$ cat src/rtl/pipe_hazard_ctl.sv
// Control and scheduling unit for the 5-stage MIPS-subset pipeline: ID decode,
// stage control registers, load-use stall, branch/jump flush and a debug run/step sequencer.
module pipe_hazard_ctl #(
  parameter int CNT_W = 32
) (
  input  logic             clk,
  input  logic             rst,
  input  logic             run,
  input  logic             step,
  input  logic [31:0]      ifid_ins,
  input  logic             beq_eq,
  output logic             pipe_en,
  output logic             pc_we,
  output logic             ifid_we,
  output logic             ifid_flush,
  output logic [1:0]       npc_sel,
  output logic             id_rd,
  output logic             ex_alus,
  output logic [2:0]       ex_aluo,
  output logic             mem_we,
  output logic             wb_rw,
  output logic             wb_m2r,
  output logic             stall,
  output logic             halted,
  output logic [CNT_W-1:0] retired
);

  localparam logic [5:0] OP_RTYPE = 6'b000000;
  localparam logic [5:0] OP_ADDI  = 6'b001000;
  localparam logic [5:0] OP_LW    = 6'b100011;
  localparam logic [5:0] OP_SW    = 6'b101011;
  localparam logic [5:0] OP_BEQ   = 6'b000100;
  localparam logic [5:0] OP_J     = 6'b000010;
  localparam logic [5:0] FN_ADD   = 6'b100000;

  typedef enum logic [1:0] {
    SEQ_HALT = 2'd0,
    SEQ_RUN  = 2'd1,
    SEQ_STEP = 2'd2
  } seq_e;

  typedef struct packed {
    logic       valid;
    logic       rw;
    logic       rd;
    logic       alus;
    logic [2:0] aluo;
    logic       m2r;
    logic       mw;
    logic       br;
    logic       jmp;
    logic       use_rs;
    logic       use_rt;
    logic [4:0] wa;
  } dec_t;

  typedef struct packed {
    logic       valid;
    logic       rw;
    logic       alus;
    logic [2:0] aluo;
    logic       m2r;
    logic       mw;
    logic [4:0] wa;
  } idex_t;

  typedef struct packed {
    logic valid;
    logic rw;
    logic m2r;
    logic mw;
  } exmem_t;

  typedef struct packed {
    logic valid;
    logic rw;
    logic m2r;
  } memwb_t;

  logic [5:0] op;
  logic [5:0] funct;
  logic [4:0] rs;
  logic [4:0] rt;
  logic [4:0] rd;

  assign op    = ifid_ins[31:26];
  assign rs    = ifid_ins[25:21];
  assign rt    = ifid_ins[20:16];
  assign rd    = ifid_ins[15:11];
  assign funct = ifid_ins[5:0];

  seq_e              state_q, state_d;
  dec_t              dec;
  idex_t             idex_q, idex_d;
  exmem_t            exmem_q, exmem_d;
  memwb_t            memwb_q, memwb_d;
  logic [CNT_W-1:0]  retired_q, retired_d;
  logic              load_use;

  // ID decode; unrecognised words (including all-zero) decode as a bubble.
  always_comb begin
    dec = '0;
    case (op)
      OP_RTYPE: begin
        if (funct == FN_ADD) begin
          dec.valid  = 1'b1;
          dec.rw     = 1'b1;
          dec.rd     = 1'b1;
          dec.use_rs = 1'b1;
          dec.use_rt = 1'b1;
        end
      end
      OP_ADDI: begin
        dec.valid  = 1'b1;
        dec.rw     = 1'b1;
        dec.alus   = 1'b1;
        dec.use_rs = 1'b1;
      end
      OP_LW: begin
        dec.valid  = 1'b1;
        dec.rw     = 1'b1;
        dec.alus   = 1'b1;
        dec.m2r    = 1'b1;
        dec.use_rs = 1'b1;
      end
      OP_SW: begin
        dec.valid  = 1'b1;
        dec.alus   = 1'b1;
        dec.mw     = 1'b1;
        dec.use_rs = 1'b1;
        dec.use_rt = 1'b1;
      end
      OP_BEQ: begin
        dec.valid  = 1'b1;
        dec.br     = 1'b1;
        dec.use_rs = 1'b1;
        dec.use_rt = 1'b1;
      end
      OP_J: begin
        dec.valid = 1'b1;
        dec.jmp   = 1'b1;
      end
      default: ;
    endcase
    if (dec.valid) dec.wa = dec.rd ? rd : rt;
    if (dec.wa == 5'd0) dec.rw = 1'b0;
  end

  // Only a load in EX can create a hazard the bypass network cannot cover.
  assign load_use = idex_q.valid && idex_q.m2r && (idex_q.wa != 5'd0) &&
                    ((dec.use_rs && (rs == idex_q.wa)) ||
                     (dec.use_rt && (rt == idex_q.wa)));

  always_comb begin
    idex_d = '0;
    if (!load_use) begin
      idex_d.valid = dec.valid;
      idex_d.rw    = dec.rw;
      idex_d.alus  = dec.alus;
      idex_d.aluo  = dec.aluo;
      idex_d.m2r   = dec.m2r;
      idex_d.mw    = dec.mw;
      idex_d.wa    = dec.wa;
    end
    exmem_d   = '{valid: idex_q.valid, rw: idex_q.rw, m2r: idex_q.m2r, mw: idex_q.mw};
    memwb_d   = '{valid: exmem_q.valid, rw: exmem_q.rw, m2r: exmem_q.m2r};
    retired_d = memwb_q.valid ? retired_q + {{(CNT_W-1){1'b0}}, 1'b1} : retired_q;
  end

  always_ff @(posedge clk) begin
    if (rst) begin
      idex_q    <= '0;
      exmem_q   <= '0;
      memwb_q   <= '0;
      retired_q <= '0;
    end else if (pipe_en) begin
      idex_q    <= idex_d;
      exmem_q   <= exmem_d;
      memwb_q   <= memwb_d;
      retired_q <= retired_d;
    end
  end

  // Sequencer: state register, next-state logic, output decode.
  always_ff @(posedge clk) begin
    if (rst) state_q <= SEQ_HALT;
    else     state_q <= state_d;
  end

  always_comb begin
    state_d = state_q;
    case (state_q)
      SEQ_HALT: begin
        if (run)       state_d = SEQ_RUN;
        else if (step) state_d = SEQ_STEP;
      end
      SEQ_RUN:  if (!run) state_d = SEQ_HALT;
      SEQ_STEP: state_d = SEQ_HALT;
      default:  state_d = SEQ_HALT;
    endcase
  end

  always_comb begin
    pipe_en = 1'b0;
    halted  = 1'b0;
    case (state_q)
      SEQ_RUN, SEQ_STEP: pipe_en = 1'b1;
      default:           halted  = 1'b1;
    endcase
  end

  // Redirects are suppressed while frozen so the PC cannot move under a halt.
  always_comb begin
    npc_sel    = 2'd0;
    ifid_flush = 1'b0;
    if (pipe_en) begin
      if (dec.jmp) begin
        npc_sel    = 2'd2;
        ifid_flush = 1'b1;
      end else if (dec.br && beq_eq && !load_use) begin
        npc_sel    = 2'd1;
        ifid_flush = 1'b1;
      end
    end
  end

  assign pc_we   = pipe_en && !load_use;
  assign ifid_we = pipe_en && !load_use;
  assign stall   = load_use;
  assign id_rd   = dec.rd;
  assign ex_alus = idex_q.alus;
  assign ex_aluo = idex_q.aluo;
  assign mem_we  = pipe_en && exmem_q.mw;
  assign wb_rw   = pipe_en && memwb_q.rw;
  assign wb_m2r  = memwb_q.m2r;
  assign retired = retired_q;

endmodule

$ cat config.mk
export PLATFORM = ihp-sg13g2
export DESIGN_NAME = pipe_hazard_ctl
export DESIGN_NICKNAME = d
export VERILOG_FILES = /design/src/rtl/pipe_hazard_ctl.sv
export SDC_FILE = /design/constraint.sdc
export NUM_CORES = 1
export LEC_CHECK = 0
export BUFFER_PORTS_ARGS = -buffer_cell sg13g2_buf_2
export CAP_MARGIN = 20
export CORE_ASPECT_RATIO = 0.8
export CORE_MARGIN = 22
export CORE_UTILIZATION = 48
export CTS_CLUSTER_DIAMETER = 150
export DETAILED_ROUTE_END_ITERATION = 8
export PLACE_DENSITY = 0.78
export SLEW_MARGIN = 30
export SYNTH_ARGS = -nofsm -noshare
export SYNTH_HDL_FRONTEND = slang
export SYNTH_SLANG_ARGS = --single-unit
$ cat constraint.sdc
create_clock -name clk -period 1.41 [get_ports clk]
set_input_delay 0.2115 -clock clk [delete_from_list [all_inputs] [get_ports clk]]
set_output_delay 0.2115 -clock clk [all_outputs]
set_load 0.02 [all_outputs]
Word-level counts from Yosys, hierarchy flattened --
Cells that the tools add are included.
Storage, ports and cells: output and inout bits 48, flip-flop bits (word level) 54, input bits 37, logic and storage cells 81
Cells by class: reduce and logical (&&, ||, !) cells 24, mux-type cells 28, equality and inequality tests 12, add/subtract/negate cells 1
Operators with widths (number):
- $add 32x1->32 const B | 1
- $eq 6x6->1 const B | 3
- $mux 1 | 13
- $mux 13 | 1
- $mux 2 | 6
- $eq 5x5->1 | 2
- $logic_and 1x1->1 | 10
- $mux 5 | 2
- $pmux 1 s2 | 4
- $eq 6x2->1 const B | 1
- $eq 6x3->1 const B | 1
- $eq 6x4->1 const B | 1
- $logic_not 6->1 | 1
- $reduce_or 2->1 | 3
- $logic_not 5->1 | 1
- $reduce_bool 5->1 | 1
- $reduce_or 5->1 | 1
- $pmux 2 s2 | 1
- $reduce_and 2->1 | 2
- $reduce_or 4->1 | 1
- $mux 3 | 1
- $ne 3x3->1 const B | 1
- $reduce_or 3->1 | 1
- $eq 2x1->1 const B | 1
- 5 further kinds | 5

Logic depth before layout (Yosys ltp) --
Gate-level depths: netlist (run 1).
word-level depth 11, gate-level depth with buffers 7, mapped depth without buffers 6

Least setup slack after synthesis (run 1) --
No wires, ideal clock.
path kind register -> register, start point register retired_q[1], in the netlist retired[1], end point register retired_q[17], in the netlist retired[17], clock period less this slack 1.414 ns, stages on the path, launching flop included 8, path buffers 1, data arrival time 1.287 ns, required time 1.284 ns, setup time 0.126 ns, setup slack -0.004 ns, cell sequence dfrbpq_1 nand4_1 or4_1 buf_2 nor4_2 nand3_1 or3_1 a21oi_1
Between the ends: longest elaborated chain between the ends 1
Ends and longest elaborated chain:
- start: declaration | line 97 | logic [CNT_W-1:0] retired_q, retired_d;
- start signal: assignment | line 180 | retired_q <= retired_d;
- $add 32x1->32 | line 167 | retired_d = memwb_q.valid ? retired_q + {{(CNT_W-1){1'b0}}, 1'b1} : retired_q;
No other way between the ends. A chain may end at the register's enable or synchronous reset.

Worst setup path in the final report (run 1) --
start point register idex_q[0] in the netlist's numbering, end point output port ifid_flush
Between the ends: longest elaborated chain between the ends 9, elaborated cells on any way between the ends 13, classes of those cells eq/ne: 2; mux: 3; reduce/logical: 8
Ends and longest elaborated chain:
- start: declaration | line 94 | idex_t idex_q, idex_d;
- start signal: assignment | line 177 | idex_q <= idex_d;
- $eq 5x5->1, on equally long branches | line 151, 152
- $logic_and 1x1->1, on equally long branches | line 151, 152
- $logic_or 1x1->1 | line 151 | ((dec.use_rs && (rs == idex_q.wa)) ||
- $logic_and 1x1->1 (*) | line 150 | assign load_use = idex_q.valid && idex_q.m2r && (idex_q.wa != 5'd0) &&
- $logic_not 1->1 (*) | line 220 | end else if (dec.br && beq_eq && !load_use) begin
- $logic_and 1x1->1 (*) | line 220
- $mux 1 (*) | line 220
- $mux 1 (*) | line 217 | if (dec.jmp) begin
- $mux 1 (*) | line 216 | if (pipe_en) begin
- end: declaration | line 15 | output logic ifid_flush,
Every way passes the cells marked *; elsewhere a longest branch is shown, timed or not.

==> flow_metrics.env, run 1 <==
export IMPL_status="complete, but fails checks"
export IMPL_violations="negative setup slack"
export IMPL_crit_path_end_kind="output pin"
export IMPL_final_hold_violation_count=0
export IMPL_power_leakage_nw=267
export IMPL_fillers=559
export IMPL_cp_start_kind="flop"
export IMPL_synth_area_top_cells="dfrbpq_1, xnor2_1, nor2_1"
export IMPL_layout_cells_non_filler=480
export IMPL_track_usage_pct=6.45
export IMPL_synth_cell_types=28
export IMPL_multi_input_area_sq_um=2420
export IMPL_clockBufferDepth=2
export IMPL_cp_max_fo=4
export IMPL_ant_nets=0
export IMPL_drive_above_1_share_pct=23.1
export IMPL_core_area_sq_um=10400
export IMPL_hold_path_class="in2reg"
export IMPL_fp_dieH_microns=136
export IMPL_synth_common_cells="dfrbpq_1, nor2_1, nand2_1"
export IMPL_routedWlPerCell_microns=21.3
export IMPL_antenna_found_initial=0
export IMPL_cts_hold_buf=0
export IMPL_ys_seq_area_share_pct=49.5
export IMPL_vias=2418
export IMPL_grt_max_degree=9
export IMPL_min_period_ns=1.47
export IMPL_yosysTopAreaCell="dfrbpq_1"
export IMPL_critPathRequiredTime_ns=1.20
export IMPL_wirelength_mm=10.2
export IMPL_yosysWarnings=1
export IMPL_worstReg2RegStart="state_q[1]"
export IMPL_gp_congestion=0.554
export IMPL_cts_root_buf="buf_4"
export IMPL_row_count=24
export IMPL_worstPathArrival_ns=1.26
export IMPL_synth_mux_area_share_pct=1.80
export IMPL_syn_to_final_growth_pct=29.2
export IMPL_htree_levels=3
export IMPL_nWellTaps=0
export IMPL_grt_overflow=0
export IMPL_clkTransAtPathRegs_ns=0.05
export IMPL_pin_count=85
export IMPL_worst_slack_ns=-0.0568
export IMPL_worst_slew_pin_transition_ns=0.377
export IMPL_ff_latch_area_sq_um=2510
export IMPL_yosys_area_share_simple_pct=27.7
export IMPL_cts_tree="done"
export IMPL_drt_pass1_iterations=4
export IMPL_grt_pass1_wl_mm=15.8
export IMPL_dpl_hpwl_mm=8.25
export IMPL_finalClockSkew_ns=0.00665
export IMPL_powerDensity_nw_per_um2=414
export IMPL_vias_per_cell=5.04
export IMPL_hold_path_startpoint="step"
export IMPL_final_max_slew_viol_count=0
export IMPL_utilization_pct=62.9
export IMPL_drv_fanout=0
export IMPL_finalNetCount=514
export IMPL_drc=0
export IMPL_setup_viol=5
export IMPL_synth_most_common_cell="dfrbpq_1"
export IMPL_synth_top_area_share_pct=49.5
export IMPL_ys_flop_type="dfrbpq_1"
export IMPL_placed_cells=459
export IMPL_ys_ff_latch=51
export IMPL_path_class="reg2out"
export IMPL_grt_pass1_vias=2519
export IMPL_finalCritPeriodShare_pct=104
export IMPL_vdd_ir_drop_max_uv=7090
export IMPL_num_antenna_cells=0
export IMPL_die_area_sq_um=21500
export IMPL_max_freq_ghz=0.682
export IMPL_die_w_microns=159
export IMPL_synth_compound_area_share_pct=5.46
export IMPL_synth_comb_area_leader="simple AND/OR/NAND/NOR gates"
export IMPL_start_util_pct=48.7
export IMPL_drt_iter0_markers=110
export IMPL_critPathLaunch="idex_q[0]"
export IMPL_slew_headroom_pct=84.9
export IMPL_cts_sinks=51
export IMPL_maxCapViolCount=0
export IMPL_syn_area_per_cell_sq_um=16.0
export IMPL_io_buffers=76
export IMPL_rsz0062_at_grt="yes"
export IMPL_holdWs_ns=0.122
export IMPL_worstSkewPairLatency_ns=0.24
export IMPL_cts_buffers_inserted=9
export IMPL_synth_xor_area_share_pct=11.8
export IMPL_syn_area_sq_um=5050
export IMPL_synth_cells=316
-- layer usage --
| layer | GRT usage, % | routed length, microns | up-vias |
|---|---|---|---|
| Metal1 | - | - | 1368 |
| Metal2 | 15.9 | 5530 | 1019 |
| Metal3 | 10.5 | 4540 | 31 |
| Metal4 | 0.133 | 147 | 0 |
| Metal5 | 0 | 0 | - |
-- area by class of cell --
type	count	area share (%)
timing repair buffer	112	14.7
clock buffer	9	2.00
inverter	13	1.11
tie	54	6.01
multi-input combinational	236	37.2
clock inverter	5	0.418
sequential	51	38.6
-- report_power, final --
group	internal, mW	switching [mW]	total, mW
Sequential	1.96	0.00304	1.96
Clock	0.246	0.324	0.570
Combinational	0.0636	0.103	0.167
Total	2.27	0.430	2.70
-- registers in the layout (all words and copies together), names as in the netlist --
register  flops
idex_q        5
wb_m2r        1
ex_alus       1
memwb_q       2
exmem_d       4
retired      32
exmem_q       4
state_q       2
-- worst max-delay path, stage by stage, from the launching register on --
cell      delay, ns
dfrbpq_2       0.22
xor2_1         0.11
nor3_1         0.15
a22oi_1        0.13
nor3_2         0.12
nand2b_2       0.13
o21ai_1        0.06
buf_2          0.11
-- logic make-up (layout without fill, tap and decap cells) --
family	count (synthesis)	count (layout)
muxes	5	5
xor gates and xnor gates	41	41
DFF	51	51
and+or+nand+nor	161	161
AOI/OAI and AO/OA	29	29
buffers and inverters	27	139
other	2	54
-- per-stage QoR --
step	TNS, ns	setup slack (ns)	cell area (sq um)	power (mW)
floorplan	-0.00189	-0.000945	5430	2.08
global placement	0	0.0127	6220	2.14
detailed placement	-0.0211	-0.0211	6220	2.14
CTS	-0.193	-0.0644	6430	2.70
global route	-1.18	-0.161	6520	2.78
finish	-0.172	-0.0568	6520	2.70
-- cell usage in the layout (no fill, tap or decap), drive strengths merged --
cell type  instances
buf              121
tiehi             51
dfrbpq            51
nor2              43
nand2             42
xnor2             23
xor2              18
inv               18
o21ai             13
and2              12
nand3             11
a21oi             11
nand4             10
nor4               9
nor3               9
or2                5
mux2               5
nand2b             5
nor2b              5
a22oi              4
and4               4
and3               3
tielo              3
or3                2
a221oi             1
or4                1
-- what timing repair did --
action,4_1_cts,5_1_grt
setup buffers,1,6
pin swaps,3,8
setup endpoints to repair,7,28
cloned,0,0
resized for setup,11,13
-- final timing paths --
check	end	slack (ns)	cells past startpoint
worst min-delay path	state_q[1]	0.12	2
worst max register to register	retired[18]	0.03	7
worst min register to register	exmem_d[2]	0.29	2
worst max-delay path	ifid_flush	-0.06	7
Power figures use the tool's default switching activity.
==> inputs of run 2 (changes only) <==
- ABC_AREA: default -> 1
- CELL_PAD_IN_SITES_DETAIL_PLACEMENT: default -> 2
- CELL_PAD_IN_SITES_GLOBAL_PLACEMENT: default -> 2
- CORE_UTILIZATION: 48 -> 29
- PLACE_DENSITY: 0.78 -> default
- PLACE_DENSITY_LB_ADDON: default -> 0.1
==> run 2 against run 1 <==
Against the previous run:
- the flow still finishes with violations (negative setup slack)
- setup slack lost 0.019 ns
- core utilization shrank 16 points
- via count grew 20%
- register-to-register slack lost 0.10 ns
- sequential power grew 2%
- critical path type is now in2out
- largest power group unchanged
- highest routed layer unchanged
==> flow_metrics.env, run 2 <==
export IMPL_ys_seq_area_share_pct=51.1
export IMPL_syn_area_sq_um=4890
export IMPL_largest_reg_flops=32
export IMPL_worstSkewPairLatency_ns=0.18
export IMPL_worst_slack_ns=-0.0756
export IMPL_synth_common_cells="nand2_1, dfrbpq_1, nor2_1"
export IMPL_syn_to_final_growth_pct=57.2
export IMPL_vias=2905
export IMPL_clockBufferDepth=2
export IMPL_cts_buffers_inserted=9
export IMPL_holdWs_ns=0.219
export IMPL_finalClockSkew_ns=0.00168
export IMPL_placed_cells=537
export IMPL_finalPower_mw=3.09
export IMPL_nWellTaps=0
export IMPL_routedWlPerCell_microns=24.1
export IMPL_num_antenna_cells=0
export IMPL_drive_above_1_share_pct=33.9
export IMPL_ant_nets=0
export IMPL_die_area_sq_um=30300
export IMPL_drc=0
export IMPL_slew_headroom_pct=89.5
export IMPL_grt_pass1_vias=3407
export IMPL_dpl_hpwl_mm=10.7
export IMPL_yosysTopAreaCell="dfrbpq_1"
export IMPL_start_util_pct=29.7
export IMPL_critPathRequiredTime_ns=1.20
export IMPL_track_usage_pct=6.69
export IMPL_finalNetCount=638
export IMPL_die_w_microns=189
export IMPL_synth_xor_area_share_pct=3.56
export IMPL_syn_area_per_cell_sq_um=14.5
export IMPL_synth_cells=338
export IMPL_path_class="in2out"
export IMPL_final_hold_violation_count=0
export IMPL_grt_overflow=0
export IMPL_pin_count=85
export IMPL_cts_sinks=51
export IMPL_worst_path_largest_cell_delay_ns=0.12
export IMPL_status="complete, but fails checks"
export IMPL_yosys_area_share_simple_pct=30.2
export IMPL_worstPathArrival_ns=1.27
export IMPL_synth_top_area_share_pct=51.1
export IMPL_power_leakage_nw=571
export IMPL_setup_viol=16
export IMPL_synth_cell_types=26
export IMPL_synth_compound_area_share_pct=7.72
export IMPL_htree_levels=3
export IMPL_worst_slew_pin_transition_ns=0.263
export IMPL_io_buffers=76
export IMPL_fp_dieH_microns=160
export IMPL_rsz0062_at_grt="yes"
export IMPL_utilization_pct=46.7
export IMPL_layout_commonest_cell="buf_1"
export IMPL_drt_iter0_markers=67
export IMPL_slowest_stage="nand2b_1"
export IMPL_min_period_ns=1.49
export IMPL_cts_root_buf="buf_8"
export IMPL_vias_per_cell=4.81
export IMPL_row_count=30
export IMPL_max_freq_ghz=0.673
export IMPL_gp_congestion=0.506
export IMPL_antenna_found_initial=0
export IMPL_synth_area_top_cells="dfrbpq_1, nand2_1, nor2_1"
export IMPL_core_area_sq_um=16400
export IMPL_layout_common_cells="buf_1, buf_2, tiehi, dfrbpq_1, nand2_1"
export IMPL_ys_flop_type="dfrbpq_1"
export IMPL_synth_comb_area_leader="simple AND/OR/NAND/NOR gates"
export IMPL_clkTransAtPathRegs_ns=0.03
export IMPL_final_max_slew_viol_count=0
export IMPL_layout_cells_non_filler=604
export IMPL_drt_pass1_iterations=4
export IMPL_crit_family="simple AND/OR/NAND/NOR gates"
export IMPL_yosysWarnings=1
export IMPL_vdd_ir_drop_max_uv=13600
export IMPL_wirelength_mm=14.5
export IMPL_cp_start_kind="input pin"
export IMPL_crit_path_end_kind="output pin"
export IMPL_drv_fanout=0
export IMPL_maxCapViolCount=0
export IMPL_powerDensity_nw_per_um2=402
export IMPL_violations="negative setup slack"
export IMPL_synth_mux_area_share_pct=0.742
export IMPL_grt_max_degree=9
export IMPL_synth_most_common_cell="nand2_1"
export IMPL_crit_chain="buf_16 -> nor2b_2 -> nand3_1 -> nand2b_1 -> buf_1 -> o21ai_1 -> buf_1 -> nor2_2 -> nor3_2 -> nand2_2 -> inv_2 -> nor2_2 -> nand3_1 -> nand2b_1 -> buf_2"
export IMPL_cp_max_fo=2
export IMPL_grt_pass1_wl_mm=23.3
export IMPL_hold_path_class="in2reg"
export IMPL_cts_tree="done"
export IMPL_finalCritPeriodShare_pct=105
export IMPL_ys_ff_latch=51
export IMPL_crit_buf_inv=5
run 2: cell types whose count changed after synthesis, sizes merged, moves of 10 or more:
cell   before  now
xor2       18    8
nand2      42   60
inv        13   41
nor3        9   31
xnor2      23    4
a21oi      11   24
run 2: cell type report:
type	count	area, sq um
timing repair buffer	212	1890
sequential	51	2520
clock buffer	9	212
multi-input combinational	232	2390
tie	54	392
clock inverter	5	27.2
fill	1138	8760
inverter	41	247
run 2: power by group:
group,internal (mW),switching (mW)
registers,1.99,0.00965
logic,0.0993,0.129
clock network,0.481,0.380
total,2.57,0.518
run 2: metrics by stage:
stage / area (sq um) / setup TNS [ns] / setup WS [ns]
after floorplan: 5280 / -0.536 / -0.121
after global placement: 6500 / -0.876 / -0.0863
after detailed placement: 6500 / -2.20 / -0.154
after CTS: 7400 / -0.610 / -0.0726
after global routing: 7680 / -3.80 / -0.213
final: 7680 / -0.577 / -0.0756
run 2: logic make-up (layout without fill, tap and decap cells):
kind of cell / after synthesis / after routing
compound gates: 40 / 40
flops: 51 / 51
simple gates: 178 / 178
xor+xnor: 12 / 12
other cells: 2 / 54
mux: 2 / 2
buf+inv: 53 / 267
run 2: what timing repair did:
action	CTS	global route
hold buffers	0	0
pin swaps	21	42
setup buffers	63	17
endpoints found under the setup margin	16	36
resized for setup	38	81
run 2: final timing paths:
| path | slack, ns | from | end | cells past startpoint |
|---|---|---|---|---|
| worst max register to register | -0.07 | state_q[1] | retired[10] | 13 |
| worst min register to register | 0.29 | exmem_q[3] | memwb_q[2] | 2 |
| worst min-delay path | 0.22 | run | state_q[0] | 3 |
| worst max-delay path | -0.08 | ifid_ins[31] | ifid_flush | 15 |
run 2: metal layers:
metal | GRT usage (%) | vias up | routed length [microns]
Metal1 | - | 1601 | -
Metal2 | 17.8 | 1290 | 8570
Metal3 | 9.87 | 14 | 5900
Metal4 | 0 | 0 | 83
Metal5 | 0 | - | 0
run 2: worst min-delay path, stage by stage:
cell,delay (ns)
buf_2,0.06
inv_1,0.05
nor3_1,0.04
